**src/rtl/matmult_run_ctrl_if.sv**
```systemverilog
// rtl/matmult_run_ctrl_if.sv - run-control bus between system, channel arbiter, RAMs and MAC datapath
interface matmult_run_ctrl_if #(
    parameter int AW = 7
);
    logic          start;
    logic          busy;
    logic          done;
    logic          a_req_vz;
    logic          b_req_vz;
    logic          c_req_vz;
    logic          a_rls_lz;
    logic          b_rls_lz;
    logic          c_rls_lz;
    logic          a_re;
    logic [AW-1:0] a_radr;
    logic          b_re;
    logic [AW-1:0] b_radr;
    logic          c_we;
    logic [AW-1:0] c_wadr;
    logic          acc_en;
    logic          acc_clr;

    // System / channel / datapath side
    modport master (
        output start, a_req_vz, b_req_vz, c_req_vz,
        input  busy, done, a_rls_lz, b_rls_lz, c_rls_lz,
        input  a_re, a_radr, b_re, b_radr, c_we, c_wadr, acc_en, acc_clr
    );

    // Controller side
    modport slave (
        input  start, a_req_vz, b_req_vz, c_req_vz,
        output busy, done, a_rls_lz, b_rls_lz, c_rls_lz,
        output a_re, a_radr, b_re, b_radr, c_we, c_wadr, acc_en, acc_clr
    );
endinterface

```
**src/rtl/matmult_run_ctrl.sv**
```systemverilog
// rtl/matmult_run_ctrl.sv - NxN matrix multiply sequencer: channel handshake, RAM addressing, MAC control
module matmult_run_ctrl #(
    parameter int N      = 10,
    parameter int AW     = 7,
    parameter int RD_LAT = 1
) (
    input  logic               clk,
    input  logic               arst_n,
    matmult_run_ctrl_if.slave  bus
);
    localparam int KW = (N > 1) ? $clog2(N) : 1;
    localparam int DW = (RD_LAT > 1) ? $clog2(RD_LAT) : 1;
    localparam logic [KW-1:0] K_LAST     = KW'(N - 1);
    localparam logic [KW-1:0] K_ONE      = KW'(1);
    localparam logic [AW-1:0] A_STEP     = AW'(N);
    localparam logic [AW-1:0] A_ONE      = AW'(1);
    localparam logic [DW-1:0] DRAIN_LAST = DW'(RD_LAT - 1);
    localparam logic [DW-1:0] D_ONE      = DW'(1);

    typedef enum logic [2:0] {
        S_IDLE,
        S_WAIT_REQ,
        S_MAC,
        S_DRAIN,
        S_WRITE,
        S_RELEASE
    } state_t;

    state_t            r_state;
    logic [KW-1:0]     r_i;
    logic [KW-1:0]     r_j;
    logic [KW-1:0]     r_k;
    logic [DW-1:0]     r_drain;
    logic [AW-1:0]     r_row_base;   // i*N, kept as a running sum
    logic [AW-1:0]     r_a_adr;
    logic [AW-1:0]     r_b_adr;
    logic [AW-1:0]     r_c_adr;
    logic              r_re;
    logic              r_we;
    logic              r_busy;
    logic              r_done;
    logic              r_rls;
    logic [RD_LAT-1:0] r_en_pipe;
    logic [RD_LAT-1:0] r_clr_pipe;
    logic              w_first_rd;

    // The read issued at k=0 starts a fresh accumulation
    assign w_first_rd = r_re && (r_k == '0);

    // Sequencer: state, counters and all registered strobes/addresses
    always_ff @(posedge clk or negedge arst_n) begin
        if (!arst_n) begin
            r_state    <= S_IDLE;
            r_i        <= '0;
            r_j        <= '0;
            r_k        <= '0;
            r_drain    <= '0;
            r_row_base <= '0;
            r_a_adr    <= '0;
            r_b_adr    <= '0;
            r_c_adr    <= '0;
            r_re       <= 1'b0;
            r_we       <= 1'b0;
            r_busy     <= 1'b0;
            r_done     <= 1'b0;
            r_rls      <= 1'b0;
        end else begin
            case (r_state)
                S_IDLE: begin
                    if (bus.start) begin
                        r_state <= S_WAIT_REQ;
                        r_busy  <= 1'b1;
                    end
                end
                S_WAIT_REQ: begin
                    if (bus.a_req_vz && bus.b_req_vz && bus.c_req_vz) begin
                        r_state    <= S_MAC;
                        r_i        <= '0;
                        r_j        <= '0;
                        r_k        <= '0;
                        r_row_base <= '0;
                        r_a_adr    <= '0;
                        r_b_adr    <= '0;
                        r_re       <= 1'b1;
                    end
                end
                S_MAC: begin
                    if (r_k == K_LAST) begin
                        r_state <= S_DRAIN;
                        r_re    <= 1'b0;
                        r_drain <= '0;
                    end else begin
                        r_k     <= r_k + K_ONE;
                        r_a_adr <= r_a_adr + A_ONE;
                        r_b_adr <= r_b_adr + A_STEP;
                    end
                end
                S_DRAIN: begin
                    if (r_drain == DRAIN_LAST) begin
                        r_state <= S_WRITE;
                        r_we    <= 1'b1;
                        r_c_adr <= r_row_base + AW'(r_j);
                    end else begin
                        r_drain <= r_drain + D_ONE;
                    end
                end
                S_WRITE: begin
                    r_we <= 1'b0;
                    r_k  <= '0;
                    if (r_j != K_LAST) begin
                        r_j     <= r_j + K_ONE;
                        r_a_adr <= r_row_base;
                        r_b_adr <= AW'(r_j) + A_ONE;
                        r_re    <= 1'b1;
                        r_state <= S_MAC;
                    end else if (r_i != K_LAST) begin
                        r_j        <= '0;
                        r_i        <= r_i + K_ONE;
                        r_row_base <= r_row_base + A_STEP;
                        r_a_adr    <= r_row_base + A_STEP;
                        r_b_adr    <= '0;
                        r_re       <= 1'b1;
                        r_state    <= S_MAC;
                    end else begin
                        r_state <= S_RELEASE;
                        r_rls   <= 1'b1;
                        r_done  <= 1'b1;
                    end
                end
                S_RELEASE: begin
                    r_state <= S_IDLE;
                    r_rls   <= 1'b0;
                    r_done  <= 1'b0;
                    r_busy  <= 1'b0;
                    r_i     <= '0;
                    r_j     <= '0;
                    r_k     <= '0;
                end
                default: begin
                    r_state <= S_IDLE;
                end
            endcase
        end
    end

    // Product-valid strobes trail the read enable by the RAM read latency
    always_ff @(posedge clk or negedge arst_n) begin
        if (!arst_n) begin
            r_en_pipe  <= '0;
            r_clr_pipe <= '0;
        end else begin
            r_en_pipe[0]  <= r_re;
            r_clr_pipe[0] <= w_first_rd;
            for (int s = 1; s < RD_LAT; s++) begin
                r_en_pipe[s]  <= r_en_pipe[s-1];
                r_clr_pipe[s] <= r_clr_pipe[s-1];
            end
        end
    end

    assign bus.busy     = r_busy;
    assign bus.done     = r_done;
    assign bus.a_rls_lz = r_rls;
    assign bus.b_rls_lz = r_rls;
    assign bus.c_rls_lz = r_rls;
    assign bus.a_re     = r_re;
    assign bus.b_re     = r_re;
    assign bus.a_radr   = r_a_adr;
    assign bus.b_radr   = r_b_adr;
    assign bus.c_we     = r_we;
    assign bus.c_wadr   = r_c_adr;
    assign bus.acc_en   = r_en_pipe[RD_LAT-1];
    assign bus.acc_clr  = r_clr_pipe[RD_LAT-1];
endmodule

```
**src/flat_wrapper.sv**
```systemverilog
// flat-port wrapper written by rule: the top's interface ports become plain ports
module matmult_run_ctrl_flat 
#(
    parameter int N      = 10,
    parameter int AW     = 7,
    parameter int RD_LAT = 1
)
  (clk, arst_n, bus_start, bus_a_req_vz, bus_b_req_vz, bus_c_req_vz, bus_busy, bus_done, bus_a_rls_lz, bus_b_rls_lz, bus_c_rls_lz, bus_a_re, bus_a_radr, bus_b_re, bus_b_radr, bus_c_we, bus_c_wadr, bus_acc_en, bus_acc_clr);
  matmult_run_ctrl_if #(.AW(AW)) bus_i ();
  input  logic clk;
  input  logic arst_n;
  input wire logic [$bits(bus_i.start)-1:0] bus_start;
  input wire logic [$bits(bus_i.a_req_vz)-1:0] bus_a_req_vz;
  input wire logic [$bits(bus_i.b_req_vz)-1:0] bus_b_req_vz;
  input wire logic [$bits(bus_i.c_req_vz)-1:0] bus_c_req_vz;
  output wire logic [$bits(bus_i.busy)-1:0] bus_busy;
  output wire logic [$bits(bus_i.done)-1:0] bus_done;
  output wire logic [$bits(bus_i.a_rls_lz)-1:0] bus_a_rls_lz;
  output wire logic [$bits(bus_i.b_rls_lz)-1:0] bus_b_rls_lz;
  output wire logic [$bits(bus_i.c_rls_lz)-1:0] bus_c_rls_lz;
  output wire logic [$bits(bus_i.a_re)-1:0] bus_a_re;
  output wire logic [$bits(bus_i.a_radr)-1:0] bus_a_radr;
  output wire logic [$bits(bus_i.b_re)-1:0] bus_b_re;
  output wire logic [$bits(bus_i.b_radr)-1:0] bus_b_radr;
  output wire logic [$bits(bus_i.c_we)-1:0] bus_c_we;
  output wire logic [$bits(bus_i.c_wadr)-1:0] bus_c_wadr;
  output wire logic [$bits(bus_i.acc_en)-1:0] bus_acc_en;
  output wire logic [$bits(bus_i.acc_clr)-1:0] bus_acc_clr;
  assign bus_i.start = bus_start;
  assign bus_i.a_req_vz = bus_a_req_vz;
  assign bus_i.b_req_vz = bus_b_req_vz;
  assign bus_i.c_req_vz = bus_c_req_vz;
  assign bus_busy = bus_i.busy;
  assign bus_done = bus_i.done;
  assign bus_a_rls_lz = bus_i.a_rls_lz;
  assign bus_b_rls_lz = bus_i.b_rls_lz;
  assign bus_c_rls_lz = bus_i.c_rls_lz;
  assign bus_a_re = bus_i.a_re;
  assign bus_a_radr = bus_i.a_radr;
  assign bus_b_re = bus_i.b_re;
  assign bus_b_radr = bus_i.b_radr;
  assign bus_c_we = bus_i.c_we;
  assign bus_c_wadr = bus_i.c_wadr;
  assign bus_acc_en = bus_i.acc_en;
  assign bus_acc_clr = bus_i.acc_clr;
  matmult_run_ctrl #(.N(N), .AW(AW), .RD_LAT(RD_LAT)) u_core (.clk(clk), .arst_n(arst_n), .bus(bus_i));
endmodule
```
**config.mk**
```make
export PLATFORM = ihp-sg13g2
export DESIGN_NAME = matmult_run_ctrl_flat
export DESIGN_NICKNAME = d
export VERILOG_FILES = /design/src/rtl/matmult_run_ctrl_if.sv /design/src/rtl/matmult_run_ctrl.sv /design/src/flat_wrapper.sv
export SDC_FILE = /design/constraint.sdc
export NUM_CORES = 1
export LEC_CHECK = 0
export ABC_CLOCK_PERIOD_IN_PS = 1600
export BUFFER_PORTS_ARGS = -buffer_cell sg13g2_buf_2
export CORE_UTILIZATION = 45
export DETAILED_ROUTE_END_ITERATION = 6
export PLACE_DENSITY_LB_ADDON = 0.12
export SYNTH_ARGS = -nofsm -noshare
export SYNTH_HDL_FRONTEND = slang
export SYNTH_SLANG_ARGS = --single-unit
```
**constraint.sdc**
```tcl
create_clock -name clk -period 1.6 [get_ports clk]
set_input_delay 0.16 -clock clk [delete_from_list [all_inputs] [get_ports clk]]
set_output_delay 0.16 -clock clk [all_outputs]
set_load 0.01 [all_outputs]
```
==> run summary, run 1 <==
Metal3 WL post-DR -> 4.07 mm
Class of the worst hold path -> input pin to register
Most frequent cells in the layout -> o21ai_1 (52), dfrbpq_1 (48), buf_2 (40)
Commonest non-fill, non-tap cell in the layout -> o21ai_1
CP Buf/Inv Count -> 2
Netlist cell types -> 27
Slew headroom -> 86.5%
Pins over their fanout limit -> 0
Number of H-tree levels -> 3
CP Cell Sequence -> buf_1 > nor2b_1 > nand2b_1 > buf_1 > nor3_1 > a21oi_1 > o21ai_1
Register area share after synthesis -> 47.5%
Pleak -> 346 nW
Longest Clk Path Bufs -> 2
Fin nets -> 389
Setup tns final -> 0 ps
Critical Path Most Common Cell -> buf_1
Final setup fails -> 0
Total GRT Usage -> 6.72%
Stages on worst setup path -> 7
N_diodes -> 0
First-pass GRT wire length -> 15.0 mm
Initial Util -> 46.5%
Final GP Congestion -> 0.489
Post-cts repair resize count -> 0
Clk sink count -> 48
Pre-antenna DRT Iters -> 4
Tapcells -> 0
Clock Latency Late Sink -> 230 ps
Hold path depth -> 3
Die H -> 140 microns
CP Class -> register to register
Period utilization -> 86.8%
Clk slew on worst S/H paths -> 50 ps
Row cnt -> 27
CTS Hold Bufs -> 0
Main synth FF type -> dfrbpq_1
PortBufs -> 36
Metal4 wire len -> 158 microns
Synth area leader -> dfrbpq_1
Final Critical Period -> 1390 ps
Area contributors post-synth -> dfrbpq_1 (48%), o21ai_1 (9.5%), a21oi_1 (4.2%), nand2_1 (3.8%), xnor2_1 (3.8%)
CTS tree -> done
Final-report hold violation count -> 0
Iter 0 DRT Violations -> 137
Total gr overflow -> 0
Seq cells post-synth -> 48
Num CTS Buffers -> 9
Crit path required time -> 1700 ps
Pwr/cell area -> 370 nW/um^2
Post-Syn Nets -> 327
Clk root buf -> buf_4
Width of the die -> 140 microns
Vias per cell -> 6.18
Worst IR Drop VDD -> 3.06 mV
Yosys warnings -> 1
Worst-Margin Slew -> 338 ps
Area grow syn2layout -> 10.8%
RSZ-0062 raised after global routing -> no
CORE AREA -> 10,600 sq um
Routed Antenna Nets -> 0
Avg WL per Cell -> 24.1 microns
HPWL after DPL -> 7.14 mm
Slew Limit Fails -> 0
Vias in the first global route -> 2,427
Top cell type's share of synthesized area -> 47.5%
Crit path max-delay family -> simple AND/OR/NAND/NOR gates
Metal2 Wirelength -> 4.94 mm
Die ar. -> 19,600 sq um
Maximum fanout along the worst path -> 7
Vias -> 2,356
Worst setup SP type -> register
Largest net degree at the start of global routing -> 9
Critical path capture point type -> register
Status -> complete, no violations
Max cap viols -> 0
Syn Inst Count -> 321
Max stage delay on crit path -> 260 ps
Final hold slack -> 148 ps
Syn avg cell area -> 15.4 sq um
WP data arrival -> 1490 ps
Slowest cell on crit path -> dfrbpq_1
Fmax achieved -> 720 MHz
Reg2reg path depth -> 7
Syn Std Cell Area -> 4950 sq um
Io pins -> 37
Final clock skew -> 5.84 ps
Remaining DRCs -> 0
Final wirelength -> 9.17 mm
Share of cells above drive strength 1 -> 13.9%
Initial antenna violation count -> 0
per-layer routing:
metal	track usage [%]	up-vias	share of wire [%]
Metal5	0	-	0
Metal2	17.5	1050	54
Metal1	-	1269	-
Metal4	0	0	1.7
Metal3	10.3	37	44
flip-flops by register name (all words and copies together), names as in the netlist:
name                cells
u_core.bus.a_radr       7
u_core.r_k              4
u_core.bus.a_re         1
u_core.r_i              4
u_core.bus.acc_en       1
u_core.r_j              4
u_core.bus.done         1
u_core.bus.c_we         1
u_core.bus.busy         1
u_core.bus.acc_clr      1
u_core.bus.c_wadr       7
u_core.bus.b_radr       7
u_core.r_row_base       6
u_core.r_state          3
metrics by stage:
| stage | cell area (sq um) | power, W | instances | utilization [%] | setup WS [ps] |
|---|---|---|---|---|---|
| after global placement | 5340 | 0.00159 | 371 | 50.2 | 185 |
| after global routing | 5480 | 0.00210 | 381 | 51.5 | 84.4 |
| after CTS | 5470 | 0.00205 | 380 | 51.5 | 79.7 |
| after floorplan | 4950 | 0.00156 | 321 | - | 372 |
| final | 5480 | 0.00203 | 381 | 51.5 | 211 |
| after detailed placement | 5340 | 0.00159 | 371 | 50.2 | 111 |
worst register-to-register path, delay by kind of cell (launching register included):
| kind | cells | stage delay, ps |
|---|---|---|
| buffers and inverters | 2 | 300 |
| DFF | 1 | 260 |
| and+or+nand+nor | 3 | 550 |
| AOI/OAI and AO/OA | 2 | 150 |
report_power, final:
part | internal (W) | switching (W)
Combinational | 0.00000718 | 0.0000192
Sequential | 0.00154 | 0
Clock | 0.000207 | 0.000248
Total | 0.00176 | 0.000267
synthesized netlist by cell type, drive strengths merged, types with 2 or more instances:
master	number
nand4	3
xnor2	13
buf	21
nand2b	9
a21oi	23
xor2	4
and3	5
nor2b	10
nand3b	2
nand3	14
inv	17
nor2	23
o21ai	52
dfrbpq	48
nor4	4
a22oi	13
mux2	4
and4	3
nand2	26
and2	12
nor3	5
a21o	9
timing repair:
action	in CTS	in global routing
endpoints found under the setup margin	0	6
hold endpoints to repair	0	0
setup buffers	0	1
worst paths after layout:
check                      slack (ps)              start              endpoint
max                               210  u_core.r_state[2]  u_core.bus.b_radr[4]
min                               150          bus_start       u_core.bus.busy
max reg2reg                       210  u_core.r_state[2]  u_core.bus.b_radr[4]
min reg2reg                       270    u_core.bus.a_re     u_core.bus.acc_en
max in group asynchronous         920             arst_n         u_core.r_i[1]
min in group asynchronous         170             arst_n  u_core.bus.b_radr[3]
area by class of cell:
| type | count | area, sq um |
|---|---|---|
| Fill cell | 631 | 5150 |
| Clock buffer | 9 | 131 |
| Inverter | 17 | 92.5 |
| Timing Repair Buffer | 72 | 595 |
| Multi-Input combinational cell | 235 | 2310 |
| Sequential cell | 48 | 2350 |
kinds of logic (layout without fill, tap and decap cells):
family	count (synthesis)	after routing	share of synthesized area [%]
compound gates	98	98	19.2
flops	48	48	47.5
xor+xnor	17	17	4.99
simple gates	116	116	21.0
mux	4	4	1.47
buf+inv	38	98	5.76
Note: power is estimated with default switching activity, not from simulation.
==> run 2, diff against run 1 <==
Settings changed: BUFFER_PORTS_ARGS -buffer_cell sg13g2_buf_2 to -buffer_cell sg13g2_buf_1.
==> run 2 against run 1 <==
Compared with the run above: cell area shrank 1.7%; sequential share of layout area grew 0.72 points; register-to-register slack lost 40 ps; non-clock buffer count shrank 3; routed wire length grew 0.86%; highest routed layer unchanged; largest power group unchanged; maximum frequency shrank 3.0%; sequential cell count is the same.
==> run summary, run 2 (same netlist as run 1, synthesis figures left out) <==
Post-cts repair resize count -> 0
Post-Place Worst Slack -> 180 ps
Share of cells above drive strength 1 -> 3.70%
Clock Latency Late Sink -> 230 ps
Initial antenna violation count -> 0
Post-CTS Setup Bufs -> 0
Vias -> 2,396
Number of H-tree levels -> 3
Clk sink count -> 48
Placed Area -> 5250 sq um
N_diodes -> 0
Final setup fails -> 0
PortBufs -> 36
Pwr/cell area -> 376 nW/um^2
CORE AREA -> 10,600 sq um
Maximum fanout along the worst path -> 8
CTS Hold Bufs -> 0
Pleak -> 344 nW
Longest Clk Path Bufs -> 2
Vias in the first global route -> 2,412
CTS tree -> done
Width of the die -> 140 microns
Total gr overflow -> 0
Final instance area -> 5390 sq um
Worst setup SP type -> register
Class of the worst hold path -> input pin to register
CP Cell Sequence -> nor2b_2 > nand4_1 > a221oi_1 > buf_1 > buf_1 > o21ai_1 > o21ai_1
Routed Antenna Nets -> 0
Worst Min Path Start -> bus_start
Critical path capture point type -> register
Worst-Margin Slew -> 390 ps
Clk root buf -> buf_4
Worst setup margin -> 168 ps
Area grow syn2layout -> 8.95%
Pins over their fanout limit -> 0
Num CTS Buffers -> 9
Vias per cell -> 6.34
Setup tns final -> 0 ps
Endpoint of the worst-slack reg-to-reg timing path -> u_core.bus.a_radr[5]
Final wirelength -> 9.25 mm
Iter 0 DRT Violations -> 185
HPWL after DPL -> 7.11 mm
RSZ-0062 raised after global routing -> no
Remaining DRCs -> 0
Avg WL per Cell -> 24.5 microns
Worst IR Drop VDD -> 2.92 mV
Commonest non-fill, non-tap cell in the layout -> buf_1
Fmax achieved -> 698 MHz
Final GP Congestion -> 0.502
Status -> complete, no violations
Final Critical Period -> 1430 ps
CP Class -> register to register
Final-report hold violation count -> 0
Fin nets -> 386
Io pins -> 37
Critical R2R Launch -> u_core.r_j[3]
WP data arrival -> 1530 ps
Crit path required time -> 1700 ps
Slew Limit Fails -> 0
Final clock skew -> 2.16 ps
Hold path depth -> 3
Hold EP -> u_core.bus.busy
First-pass GRT wire length -> 14.9 mm
Largest net degree at the start of global routing -> 9
Total GRT Usage -> 6.78%
Max cap viols -> 0
Die ar. -> 19,600 sq um
Pre-antenna DRT Iters -> 4
Initial Util -> 46.5%
Period utilization -> 89.5%
Die H -> 140 microns
Max stage delay on crit path -> 270 ps
Slew headroom -> 84.5%
Clk slew on worst S/H paths -> 40 ps
Tapcells -> 0
Row cnt -> 27
Reg2reg path depth -> 7
Slowest cell on crit path -> dfrbpq_1
Setup slack, reg-to-reg -> 170 ps
Most frequent cells in the layout -> buf_1 (69), o21ai_1 (52), dfrbpq_1 (48)
run 2: report_power, final:
group | switching, W | total, W | internal (W)
clock | 0.000252 | 0.000459 | 0.000207
combinational | 0.0000191 | 0.0000245 | 0.00000529
sequential | 0 | 0.00154 | 0.00154
run 2: stage by stage:
stage          hold WS (ps)  cells  utilization, %  power [W]
4_1_cts                 155    378            50.7    0.00204
6_report                175    378            50.7    0.00203
2_1_floorplan           243    321               -    0.00156
3_5_place_dp            259    369            49.4    0.00159
5_1_grt                 152    378            50.7    0.00210
3_3_place_gp            254    369            49.4    0.00159
run 2: area by class of cell:
cell class,instances,area [sq um]
Clock buffer,9,131
Fill cell,657,5240
Inverter,17,92.5
Multi-Input combinational cell,235,2310
Sequential cell,48,2350
Timing Repair Buffer,69,501
run 2: how the worst max path moves through the flow:
stage             startpoint  cells past startpoint                    to  slack (ps)
6_report       u_core.r_j[3]                      7  u_core.bus.a_radr[5]         170
3_5_place_dp   u_core.r_i[0]                      7  u_core.bus.a_radr[5]         180
3_3_place_gp   u_core.r_i[0]                      7  u_core.bus.a_radr[4]         230
2_1_floorplan  u_core.r_j[3]                      5  u_core.bus.b_radr[1]         370
4_1_cts        u_core.r_i[0]                      7  u_core.bus.a_radr[5]         160
5_1_grt        u_core.r_j[3]                      7  u_core.bus.a_radr[3]          60
run 2: worst max-delay path, delay by kind of cell (launching register included):
| family | cells | cell delay (ps) |
|---|---|---|
| and+or+nand+nor | 2 | 340 |
| AOI/OAI and AO/OA | 3 | 310 |
| buffers and inverters | 2 | 390 |
| DFF | 1 | 270 |
run 2: routing by layer:
| metal | vias up | routed length (microns) | global-route usage (%) | share of wire [%] |
|---|---|---|---|---|
| Metal5 | - | 0 | 0 | 0 |
| Metal4 | 0 | 214 | 0 | 2.3 |
| Metal3 | 43 | 4140 | 10.4 | 45 |
| Metal2 | 1094 | 4900 | 17.6 | 53 |
| Metal1 | 1259 | - | - | - |
==> run 3, diff against run 2 <==
Settings changed: MAX_ROUTING_LAYER set to Metal4, SLEW_MARGIN set to 30.
==> run 3 against run 2 <==
Compared with the run above: sequential power barely moved; worst hold slack got worse by 1.2 ps; worst setup slack got worse by 0.80 ps; maximum frequency about the same; count of clock-buffer cells in the layout is the same; combinational power about the same; non-clock buffer count is the same; die area unchanged; register-to-register slack about the same.
==> run summary, run 3 (same netlist as run 1, synthesis figures left out) <==
Final wirelength -> 9.26 mm
Final clock skew -> 2.13 ps
Clk slew on worst S/H paths -> 40 ps
Maximum fanout along the worst path -> 8
Grt Metal2 use -> 17.7%
Slew Limit Fails -> 0
Metal3 WL post-DR -> 4.10 mm
Critical path capture point type -> register
Period utilization -> 89.5%
Total GRT Usage -> 9.45%
RSZ-0062 raised after global routing -> no
Die H -> 140 microns
Vias -> 2,401
Final-report hold violation count -> 0
Setup tns final -> 0 ps
Crit path required time -> 1700 ps
Initial antenna violation count -> 0
Row cnt -> 27
Final Critical Period -> 1430 ps
Pwr/cell area -> 377 nW/um^2
GRT busiest layer -> Metal2
Num CTS Buffers -> 9
Area grow syn2layout -> 8.95%
Width of the die -> 140 microns
WP data arrival -> 1540 ps
Status -> complete, no violations
Vias in the first global route -> 2,421
Vias per cell -> 6.35
Fillers -> 657
Worst setup SP type -> register
First-pass GRT wire length -> 14.9 mm
Remaining DRCs -> 0
Clock Latency Late Sink -> 230 ps
Setup slack, reg-to-reg -> 170 ps
Worst-Margin Slew -> 390 ps
Total gr overflow -> 0
Commonest non-fill, non-tap cell in the layout -> buf_1
Max cap viols -> 0
Slowest cell on crit path -> dfrbpq_1
Utilization after layout -> 50.7%
Routed Antenna Nets -> 0
Metal3 Use GR -> 10.3%
Longest Clk Path Bufs -> 2
Die ar. -> 19,600 sq um
Number of H-tree levels -> 3
Initial Util -> 46.5%
Pre-antenna DRT Iters -> 4
Iter 0 DRT Violations -> 151
Io pins -> 37
PortBufs -> 36
CP Class -> register to register
CP Buf/Inv Count -> 2
Avg WL per Cell -> 24.5 microns
Tapcells -> 0
CTS tree -> done
Most frequent cells in the layout -> buf_1 (69), o21ai_1 (52), dfrbpq_1 (48)
CP Cell Sequence -> nor2b_2 > nand4_1 > a221oi_1 > buf_1 > buf_1 > o21ai_1 > o21ai_1
N_diodes -> 0
Share of cells above drive strength 1 -> 3.70%
CORE AREA -> 10,600 sq um
Metal2 Wirelength -> 4.94 mm
Pins over their fanout limit -> 0
Class of the worst hold path -> input pin to register
Crit path max-delay family -> buffers and inverters
Metal4 GRT Util -> 0%
Slew headroom -> 84.5%
Largest net degree at the start of global routing -> 9
Max stage delay on crit path -> 270 ps
Fmax achieved -> 698 MHz
HPWL after DPL -> 7.11 mm
Clk sink count -> 48
Final GP Congestion -> 0.621
Worst IR Drop VDD -> 2.91 mV
Pleak -> 344 nW
Clk root buf -> buf_4
Final setup fails -> 0
Metal4 wire len -> 219 microns
Fin nets -> 386
-- run 3: worst paths after layout --
check | cells after the start | from | end
max in group asynchronous | 3 | arst_n | u_core.r_row_base[5]
min in group asynchronous | 1 | arst_n | u_core.bus.b_radr[2]
hold / removal | 3 | bus_start | u_core.bus.busy
setup reg to reg | 7 | u_core.r_j[3] | u_core.bus.a_radr[5]
setup / recovery | 7 | u_core.r_j[3] | u_core.bus.a_radr[5]
hold reg to reg | 0 | u_core.bus.a_re | u_core.bus.acc_en
-- run 3: layout make-up --
class / count / area [sq um] / area share, %
inverters: 17 / 92.5 / 1.72
repair buffers: 69 / 501 / 9.29
flip-flops and latches: 48 / 2350 / 43.6
multi-input cells: 235 / 2310 / 42.9
clock buffers: 9 / 131 / 2.42
-- run 3: stage by stage --
step	cell area (sq um)	total power (W)	worst slack, ps	hold WS, ps	std cells
6_report	5390	0.00203	167	174	378
5_1_grt	5390	0.00210	55.4	152	378
4_1_cts	5390	0.00204	163	155	378
3_5_place_dp	5250	0.00159	180	259	369
3_3_place_gp	5250	0.00159	234	254	369
2_1_floorplan	4950	0.00156	372	243	321
-- run 3: worst register-to-register path, stage by stage, from the launching register on --
cell	delay, ps
dfrbpq_1	270
nor2b_2	160
nand4_1	180
a221oi_1	160
buf_1	190
buf_1	200
o21ai_1	100
o21ai_1	50
-- run 3: what timing repair did --
| action | 4_1_cts | 5_1_grt |
|---|---|---|
| gates resized for setup | 0 | 1 |
| hold buffers | 0 | 0 |
| setup buffers | 0 | 0 |
| endpoints found under the setup margin | 0 | 2 |
-- run 3: layer usage --
| layer | vias to the layer above | part of all wire [%] |
|---|---|---|
| Metal1 | 1260 | - |
| Metal3 | 48 | 44 |
| Metal4 | 0 | 2.4 |
| Metal5 | - | 0 |
| Metal2 | 1093 | 53 |
-- run 3: power breakdown --
group           total, W  internal [W]  switching [W]
logic          0.0000244    0.00000529      0.0000191
clock network   0.000460      0.000207       0.000253
registers        0.00154       0.00154              0
total            0.00203       0.00176       0.000272
